File: src/rtl/vcfg_ctx_unit.sv
// Multi-context vector configuration unit: decodes vsetvl* requests, computes vl = min(AVL, VLMAX)
// and holds per-context vtype/vl/vstart, with a single registered response stage.
module vcfg_ctx_unit #(
    parameter int VLEN  = 4096,
    parameter int ELEN  = 64,
    parameter int NrCtx = 4,
    parameter int XLEN  = 64,
    localparam int VlW  = $clog2(VLEN) + 1,
    localparam int CtxW = (NrCtx > 1) ? $clog2(NrCtx) : 1
) (
    input  logic                           clk_i,
    input  logic                           rst_i,
    input  logic                           req_valid_i,
    output logic                           req_ready_o,
    input  logic [CtxW-1:0]                req_ctx_i,
    input  logic [XLEN-1:0]                req_avl_i,
    input  logic [XLEN-1:0]                req_vtype_i,
    input  logic                           req_rs1_x0_i,
    input  logic                           req_rd_x0_i,
    output logic                           rsp_valid_o,
    input  logic                           rsp_ready_i,
    output logic [VlW-1:0]                 rsp_vl_o,
    output logic [CtxW-1:0]                rsp_ctx_o,
    output logic                           rsp_vill_o,
    input  logic [NrCtx-1:0]               ctx_clear_i,
    output logic [NrCtx-1:0][XLEN-1:0]     vtype_o,
    output logic [NrCtx-1:0][VlW-1:0]      vl_o,
    output logic [NrCtx-1:0][VlW-1:0]      vstart_o
);

    localparam logic [2:0]      VlutCbseq = 3'b000;
    localparam logic [XLEN-1:0] VtypeIll  = {1'b1, {(XLEN-1){1'b0}}};
    localparam logic [VlW+2:0]  VlenBytes = (VlW+3)'(VLEN / 8);

    function automatic logic vtype_illegal(input logic [XLEN-1:0] vt);
        logic [2:0] vlmul;
        logic [2:0] vsew;
        logic [2:0] vlut;
        int         sew;
        logic       ill;
        vlmul = vt[2:0];
        vsew  = vt[5:3];
        vlut  = vt[10:8];
        sew   = 8 << vsew;
        ill   = 1'b0;
        if (vt[XLEN-1] || (|vt[XLEN-2:12])) ill = 1'b1;
        if (vlmul == 3'b100) ill = 1'b1;
        if (vsew[2] || (sew > ELEN)) ill = 1'b1;
        // Fractional LMUL: SEW must not exceed ELEN*LMUL.
        if (vlmul[2] && (vlmul != 3'b100) && (sew > (ELEN >> (8 - int'(vlmul))))) ill = 1'b1;
        if (vt[11] && (vlut == VlutCbseq)) ill = 1'b1;
        if ((vlut != VlutCbseq) && (sew > 16)) ill = 1'b1;
        return ill;
    endfunction

    function automatic logic [VlW-1:0] calc_vlmax(input logic [2:0] vsew, input logic [2:0] vlmul);
        logic [VlW+2:0] vlmax;
        vlmax = VlenBytes >> vsew;
        if (vlmul[2]) vlmax = vlmax >> (4'd8 - {1'b0, vlmul});
        else          vlmax = vlmax << vlmul;
        return vlmax[VlW-1:0];
    endfunction

    logic [NrCtx-1:0][XLEN-1:0] vtype_q;
    logic [NrCtx-1:0][VlW-1:0]  vl_q;
    logic [NrCtx-1:0][VlW-1:0]  vstart_q;
    logic [NrCtx-1:0][VlW-1:0]  vlmax_q;

    logic            vld_p1;
    logic [VlW-1:0]  rsp_vl_p1;
    logic [CtxW-1:0] rsp_ctx_p1;
    logic            rsp_vill_p1;

    logic            accept;
    logic [VlW-1:0]  cur_vl;
    logic [VlW-1:0]  cur_vlmax;
    logic [VlW-1:0]  new_vlmax;
    logic [VlW-1:0]  new_vl;
    logic            new_ill;

    assign req_ready_o = !vld_p1 || rsp_ready_i;
    assign accept      = req_valid_i && req_ready_o;

    always_comb begin
        cur_vl    = '0;
        cur_vlmax = '0;
        for (int k = 0; k < NrCtx; k++) begin
            if (req_ctx_i == CtxW'(k)) begin
                cur_vl    = vl_q[k];
                cur_vlmax = vlmax_q[k];
            end
        end
        new_vlmax = calc_vlmax(req_vtype_i[5:3], req_vtype_i[2:0]);
        new_ill   = vtype_illegal(req_vtype_i);
        new_vl    = new_vlmax;
        if (!req_rs1_x0_i) begin
            // Full-width compare so large AVLs saturate instead of wrapping.
            if (req_avl_i < {{(XLEN-VlW){1'b0}}, new_vlmax}) new_vl = req_avl_i[VlW-1:0];
        end else if (req_rd_x0_i) begin
            new_vl = cur_vl;
            if (new_vlmax != cur_vlmax) new_ill = 1'b1;
        end
        if (new_ill) new_vl = '0;
    end

    // Stage p0 -> p1: response register and context commit
    always_ff @(posedge clk_i) begin
        if (rst_i) begin
            vld_p1      <= 1'b0;
            rsp_vl_p1   <= '0;
            rsp_ctx_p1  <= '0;
            rsp_vill_p1 <= 1'b0;
            for (int k = 0; k < NrCtx; k++) begin
                vtype_q[k]  <= VtypeIll;
                vl_q[k]     <= '0;
                vstart_q[k] <= '0;
                vlmax_q[k]  <= '0;
            end
        end else begin
            if (accept) begin
                vld_p1      <= 1'b1;
                rsp_vl_p1   <= new_vl;
                rsp_ctx_p1  <= req_ctx_i;
                rsp_vill_p1 <= new_ill;
            end else if (rsp_ready_i) begin
                vld_p1 <= 1'b0;
            end
            for (int k = 0; k < NrCtx; k++) begin
                if (ctx_clear_i[k]) begin
                    vtype_q[k]  <= VtypeIll;
                    vl_q[k]     <= '0;
                    vstart_q[k] <= '0;
                    vlmax_q[k]  <= '0;
                end else if (accept && (req_ctx_i == CtxW'(k))) begin
                    vtype_q[k]  <= new_ill ? VtypeIll : {1'b0, req_vtype_i[XLEN-2:0]};
                    vl_q[k]     <= new_vl;
                    vstart_q[k] <= '0;
                    vlmax_q[k]  <= new_ill ? '0 : new_vlmax;
                end
            end
        end
    end

    assign rsp_valid_o = vld_p1;
    assign rsp_vl_o    = rsp_vl_p1;
    assign rsp_ctx_o   = rsp_ctx_p1;
    assign rsp_vill_o  = rsp_vill_p1;
    assign vtype_o     = vtype_q;
    assign vl_o        = vl_q;
    assign vstart_o    = vstart_q;

endmodule
File: config.mk
export PLATFORM = asap7
export DESIGN_NAME = vcfg_ctx_unit
export DESIGN_NICKNAME = d
export VERILOG_FILES = /design/src/rtl/vcfg_ctx_unit.sv
export SDC_FILE = /design/constraint.sdc
export NUM_CORES = 1
export LEC_CHECK = 0
export BUFFER_PORTS_ARGS = -buffer_cell BUFx2_ASAP7_75t_R
export CAP_MARGIN = 0
export CORE_UTILIZATION = 50
export CORNER = WC
export DETAILED_ROUTE_END_ITERATION = 12
export PLACE_DENSITY_LB_ADDON = 0.05
export RECOVER_POWER = 25
export SYNTH_ARGS = -nofsm -noshare
export SYNTH_HDL_FRONTEND = slang
export SYNTH_SLANG_ARGS = --single-unit
File: constraint.sdc
# times in ps, capacitances in fF
create_clock -name clk_i -period 1100 [get_ports clk_i]
set_clock_uncertainty 15 [all_clocks]
set_input_delay 110 -clock clk_i [delete_from_list [all_inputs] [get_ports clk_i]]
set_output_delay 110 -clock clk_i [all_outputs]
set_load 0.5 [all_outputs]
==> results of run 1 <==
==> cell type report <==
type	instances	area [sq um]	area share [%]
multi-input cells	844	85.6	48.7
flip-flops and latches	145	42.3	24.0
repair buffers	270	19.7	11.2
tie cells	260	11.4	6.47
inverters	161	7.06	4.01
clock buffers	24	5.04	2.87
well taps	132	3.85	2.19
clock inverters	7	0.904	0.514
==> flip-flops by register name, summed over array words and instances, names as in the netlist <==
name and count:
vl_o 52, vtype_o 48, vlmax_q 28, rsp_vl_o 13, rsp_ctx_o 2, rsp_valid_o 1
rsp_vill_o 1
==> worst paths after layout <==
kind	startpoint	end	slack (ps)	cells past startpoint
worst max-delay path	req_ctx_i[0]	vlmax_q[47]$_SDFFE_PP0P_	392	8
worst min-delay path	req_valid_i	rsp_valid_o$_SDFFE_PP0P_	14	3
worst max register to register	vlmax_q[22]$_SDFFE_PP0P_	vl_o[48]$_SDFFE_PP0P_	445	9
worst min register to register	rsp_vl_o[2]$_SDFFE_PP0P_	rsp_vl_o[2]$_SDFFE_PP0P_	64	1
==> per-stage QoR <==
stage	hold WS [ps]	util, %	instances	worst slack [ps]	power, mW
floorplan	59.4	-	1779	383	0.177
global placement	62.4	53.0	1812	280	0.177
detailed placement	63.3	53.0	1812	279	0.177
CTS	10.2	54.9	1843	405	0.303
global route	7.79	54.9	1843	380	0.311
finish	14.2	54.9	1843	392	0.304
==> worst min-delay path, cell delays in order <==
cell	delay, ps
BUFx2	33
INVx1	17
AOI21x1	15
==> cells in the final DEF (no fill, tap or decap), drive strengths merged, types with 3 or more instances in the layout <==
cell type    n
OA21        26
AO32        29
AND5         6
INV        167
DFFHQN     145
NAND2       51
OA221        3
TIELO      260
AOI211       5
NOR3         3
OR5         23
OR2         20
AOI21        9
AO31         3
AO222        6
AO21       155
OR4         50
AO211        4
NOR2        36
XOR2         4
AND2       208
OA31         8
OAI22        9
AND3        24
OA222        3
OAI21       16
OR3         50
OA211       37
AND4        29
AO221        3
XNOR2       15
BUF        294
==> cells by family after synthesis <==
group / Yosys count
AO/OA/AOI/OAI: 323
XOR/XNOR: 19
adder cells (fa/ha/maj): 1
buffers and inverters: 530
flip-flops: 145
other: 1
AND/OR/NAND/NOR: 501
==> metal layers <==
metal | vias up | global-route usage (%) | part of all wire, %
M7 | - | 0 | 0
M6 | 0 | 0 | 0
M5 | 0 | 3.86 | 4.5
M4 | 281 | 6.60 | 15
M3 | 1326 | 24.6 | 43
M2 | 6997 | 30.8 | 37
M1 | 4953 | - | -
==> power breakdown <==
group	switching, mW	internal, mW	leakage (nW)
sequential	0.000189	0.123	368
combinational	0.0293	0.0191	1820
clock	0.0517	0.0783	116
==> key figures, run 1 <==
Timing
  • Period utilization: 64.4%
  • Final setup violation count: 0
  • Sum Neg Setup Slack: 0 ps
  • RSZ-0062 raised after global routing: false
  • Least-Margin Pin Slew: 246 ps
  • Final Critical Period: 708 ps
  • Hold Vio Cnt, Final: 0
  • Slew headroom: 23.2%
  • Maximum clock rate: 1.41 GHz
  • Max-slew violations: 0

Die
  • CORE AREA: 320 sq um
  • Die area: 401 sq um
  • I/O pin count: 518
  • Effective utilization at floorplan: 50.7%
  • Die Y: 20.0 um
  • Die W: 20.0 um
  • Rows: 66

CTS
  • Worst-path clk slew: 24 ps
  • Hold buffer count at cts: 0
  • Total number of H-tree levels: 4
  • CTS tree: built
  • Num CTS Buffers: 17
  • Clock latency on the worst-skew pair: 126 ps
  • CTS root buffer: BUFx4
  • Post-CTS sizing: 0
  • CTS Sinks: 145
  • Max clock buf depth: 2
  • Post-CTS Setup Inserts: 0

Synthesis
  • Fraction of registers with async set/reset: 0%
  • Simple logic cell fraction of the synthesized area: 28.4%
  • Largest family of logic cells by synthesized area: simple AND/OR/NAND/NOR gates
  • Most used DFF post-synth: DFFHQNx1
  • Adder-Cell Fraction of Synth Area: 0.0808%
  • Post-synthesis xor/xnor area fraction: 1.89%
  • Largest area contributor in the synthesized netlist: DFFHQNx1
  • Post-Syn Area: 162 sq um
  • Post-synth top cells: 349 x BUFx2, 208 x AND2x2, 160 x INVx1
  • Flops & latches, synth: 145
  • Complex-gate fraction of the synthesized area: 22.3%
  • Top-area cell type share of the netlist area: 26.0%
  • Yosys warning total: 1
  • Average instance area after synthesis: 0.107 sq um
  • Synth area leaders: DFFHQNx1 26%, BUFx2 16%, AND2x2 11%
  • Most common cell in the synthesized netlist: BUFx2
  • Cell variety after synth: 46
  • Post-synthesis sequential area ratio: 26.0%
  • Post-Syn Instances: 1520

Place
  • Placed Area: 170 sq um
  • GPL Wtd Cong: 0.621
  • Dpl hpwl: 3550 um
  • Number of port buffers: 257

Setup path
  • Crit path required time: 1193 ps
  • Critical path class: in2reg
  • Critical Path Slowest Stage Cell: AND3x1
  • Delay-heaviest family, CP: buffers and inverters
  • Worst-path fanout max: 28
  • Most used cell along the critical path: BUFx2
  • Max incr delay on CP: 144 ps
  • Crit. End Element: flop
  • Cells along the critical path: BUFx2 > BUFx2 > AND2x2 > AND3x1 > BUFx2 > NOR2x1 > AO21x1 > AND2x2
  • Crit path buf inv count: 3
  • CP startpoint kind: input pin
  • WP data arrival: 802 ps

Routing
  • Routed Antenna Nets: 0
  • Vias per cell: 7.36
  • Residual DRC count: 0
  • Routed wl M4: 717 um
  • DRT Wirelength: 4640 um
  • M3 Wirelength: 2000 um
  • Initial DRC count: 295
  • Average wire per standard cell: 2.52 um
  • Drt pass-1 iters: 4
  • Via count: 13.6k
  • WL M2: 1710 um

GRT
  • Pin count of the biggest net entering global routing: 40
  • Total Routing Usage GR: 13.4%
  • Number of global-route vias before repair: 12.2k
  • First-pass GRT wire length: 6760 um
  • Congestion Overflow GR: 0

Power and ir drop
  • Leak pwr: 2300 nW
  • Maximum vdd ir drop: 1.07 mV
  • Pwr Density: 1730 nW/um^2

Cells and area
  • Final Cell Area: 176 sq um
  • Layout Area Growth over Synthesis: 8.29%
  • Fraction of layout cells with a size suffix above 1: 37.5%
  • Diodes inserted: 0
  • Final nets: 1839
  • Fillers: 1845

Status
  • Outcome: finished, final reports clean

Hold path
  • Hold/Removal Path Class: in2reg

Run
  • Max-cap violations: 0
Note: power is estimated with default switching activity, not from simulation.
==> run 2: changes to the inputs <==
--- a/config.mk
+++ b/config.mk
@@ -7,7 +7,7 @@
 export LEC_CHECK = 0
 export BUFFER_PORTS_ARGS = -buffer_cell BUFx2_ASAP7_75t_R
 export CAP_MARGIN = 0
-export CORE_UTILIZATION = 50
+export CORE_UTILIZATION = 49
 export CORNER = WC
 export DETAILED_ROUTE_END_ITERATION = 12
 export PLACE_DENSITY_LB_ADDON = 0.05
==> constraint.sdc (replaced) <==
# times in ps, capacitances in fF
create_clock -name clk_i -period 687 [get_ports clk_i]
set_clock_uncertainty 15 [all_clocks]
set_input_delay 68.7 -clock clk_i [delete_from_list [all_inputs] [get_ports clk_i]]
set_output_delay 68.7 -clock clk_i [all_outputs]
set_load 0.5 [all_outputs]
==> key figures, run 2 (same netlist as run 1, synthesis figures left out) <==
Die
  • I/O pin count: 518
  • Effective utilization at floorplan: 49.5%
  • Die W: 20.2 um
  • CORE AREA: 328 sq um
  • Die area: 408 sq um
  • Rows: 67
  • Die Y: 20.2 um

Cells and area
  • Fillers: 1860
  • Layout Utilization: 56.0%
  • Most common cell after layout, fill and taps aside: BUFx2
  • Final nets: 1919
  • Layout Area Growth over Synthesis: 13.2%
  • Non-Filler Instances: 1926
  • Fraction of layout cells with a size suffix above 1: 40.3%
  • Largest register FFs: 52
  • Diodes inserted: 0
  • Most frequent cells in the layout: 329 x BUFx2, 260 x TIELOx1, 208 x AND2x2

Hold path
  • Hold/Removal Path Class: in2reg
  • Worst hold start: req_avl_i[6]
  • Hold Crit Depth: 4
  • Hold EP: vl_o[6]$_SDFFE_PP0P_

Routing
  • Via count: 13.8k
  • Vias per cell: 7.17
  • Residual DRC count: 0
  • Initial DRC count: 337
  • Drt pass-1 iters: 4
  • DRT Wirelength: 4710 um
  • Routed Antenna Nets: 0
  • Average wire per standard cell: 2.45 um

Timing
  • Final setup violation count: 0
  • Slew headroom: 20.3%
  • RSZ-0062 raised after global routing: false
  • Period utilization: 85.4%
  • Worst hold slack: 2.71 ps
  • Hold Vio Cnt, Final: 0
  • Max-slew violations: 0
  • Least-Margin Pin Slew: 255 ps
  • Final Critical Period: 586 ps
  • Maximum clock rate: 1.71 GHz
  • Sum Neg Setup Slack: 0 ps

Setup path
  • Worst-path fanout max: 18
  • Critical path class: reg2reg
  • R2r setup slk: 101 ps
  • Crit path required time: 777 ps
  • WP data arrival: 677 ps
  • Most used cell along the critical path: OR3x1
  • CP startpoint kind: flop
  • Crit. End Element: flop
  • Critical Path Slowest Stage Cell: DFFHQNx1
  • Max incr delay on CP: 90 ps
  • R2r endpoint: vl_o[34]$_SDFFE_PP0P_
  • FF-to-FF path depth: 10
  • Cells along the critical path: NAND2x1 > OA211x2 > OR3x1 > AO22x1 > OR5x1 > OA31x2 > BUFx6f > OR3x1 > INVx1 > AO21x1
  • Reg-to-reg startpoint: vlmax_q[24]$_SDFFE_PP0P_

GRT
  • First-pass GRT wire length: 6800 um
  • Number of global-route vias before repair: 12.5k
  • Total Routing Usage GR: 13.3%
  • Pin count of the biggest net entering global routing: 47
  • Congestion Overflow GR: 0

CTS
  • CTS Sinks: 145
  • Clock latency on the worst-skew pair: 128 ps
  • Post-CTS sizing: 0
  • Max clock buf depth: 2
  • Post-CTS Setup Inserts: 0
  • Hold buffer count at cts: 7
  • CTS root buffer: BUFx4
  • Worst-path clk slew: 27 ps
  • Total number of H-tree levels: 4
  • CTS tree: built
  • Num CTS Buffers: 17

Place
  • DP Cell Count: 1887
  • Dpl hpwl: 3730 um
  • GPL Wtd Cong: 0.600
  • Number of port buffers: 257

Power and ir drop
  • Net Switching: 0.140 mW
  • Combinational fraction of design power: 17.1%
  • Internal power: 0.358 mW
  • Leak pwr: 2460 nW
  • Pwr Density: 2720 nW/um^2
  • Switch share: 27.9%
  • Sequential share of power: 39.6%
  • Total power: 0.501 mW
  • Maximum vdd ir drop: 1.59 mV
  • Clk pwr share: 43.3%

Status
  • Outcome: finished, final reports clean

Run
  • Max-cap violations: 0
==> run 2: changes by cell type in the layout (fill, tap and decap cells not counted), sizes merged <==
cell,previous run,this run
BUF,294,371
CKINVDC,1,5
==> run 2: power groups by stage <==
stage,Combinational [mW],Sequential (mW),Clock [mW]
6_report,0.0854,0.198,0.217
2_1_floorplan,0.0773,0.205,0
3_5_place_dp,0.0826,0.205,0
5_1_grt,0.0895,0.198,0.225
3_3_place_gp,0.0825,0.205,0
4_1_cts,0.0833,0.198,0.218
==> run 2: cell type report <==
| class | instances | area [sq um] | share of cell area, % |
|---|---|---|---|
| multi-input cells | 844 | 85.6 | 46.6 |
| flip-flops and latches | 145 | 42.3 | 23.0 |
| repair buffers | 350 | 26.5 | 14.4 |
| tie cells | 260 | 11.4 | 6.19 |
| inverters | 161 | 7.06 | 3.84 |
| clock buffers | 21 | 4.80 | 2.61 |
| well taps | 134 | 3.91 | 2.13 |
| clock inverters | 11 | 2.25 | 1.22 |
==> run 2: worst max-delay path by stage <==
stage                                   from                  endpoint  slack [ps]  depth (start not counted)
CTS                 vlmax_q[25]$_SDFFE_PP0P_     vl_o[34]$_SDFFE_PP0P_         103                         10
finish              vlmax_q[24]$_SDFFE_PP0P_     vl_o[34]$_SDFFE_PP0P_         101                         10
global route        vlmax_q[25]$_SDFFE_PP0P_     vl_o[34]$_SDFFE_PP0P_          92                         10
global placement              req_vtype_i[4]  rsp_vl_o[5]$_SDFFE_PP0P_           3                         10
floorplan                     req_vtype_i[4]      vl_o[2]$_SDFFE_PP0P_          12                         12
detailed placement            req_vtype_i[4]  rsp_vl_o[5]$_SDFFE_PP0P_          -6                         10
==> run 2: metal layers <==
| layer | GRT usage (%) | wire length, um |
|---|---|---|
| M5 | 4.09 | 238 |
| M6 | 0 | 0 |
| M4 | 5.81 | 675 |
| M2 | 31.2 | 1750 |
| M3 | 24.4 | 2040 |
| M7 | 0 | 0 |
==> run 2: per-stage QoR <==
stage / instance area [sq um] / setup WS, ps
6_report: 184 / 101
5_1_grt: 184 / 91.9
4_1_cts: 184 / 103
3_5_place_dp: 176 / -5.97
3_3_place_gp: 176 / 3.05
2_1_floorplan: 174 / 11.7
==> run 2: worst max-delay path, delay by kind of cell (launching register included) <==
kind	cells	cell delay [ps]
and+or+nand+nor	4	207
DFF	1	90
buffers and inverters	2	64
AOI/OAI and AO/OA	4	186
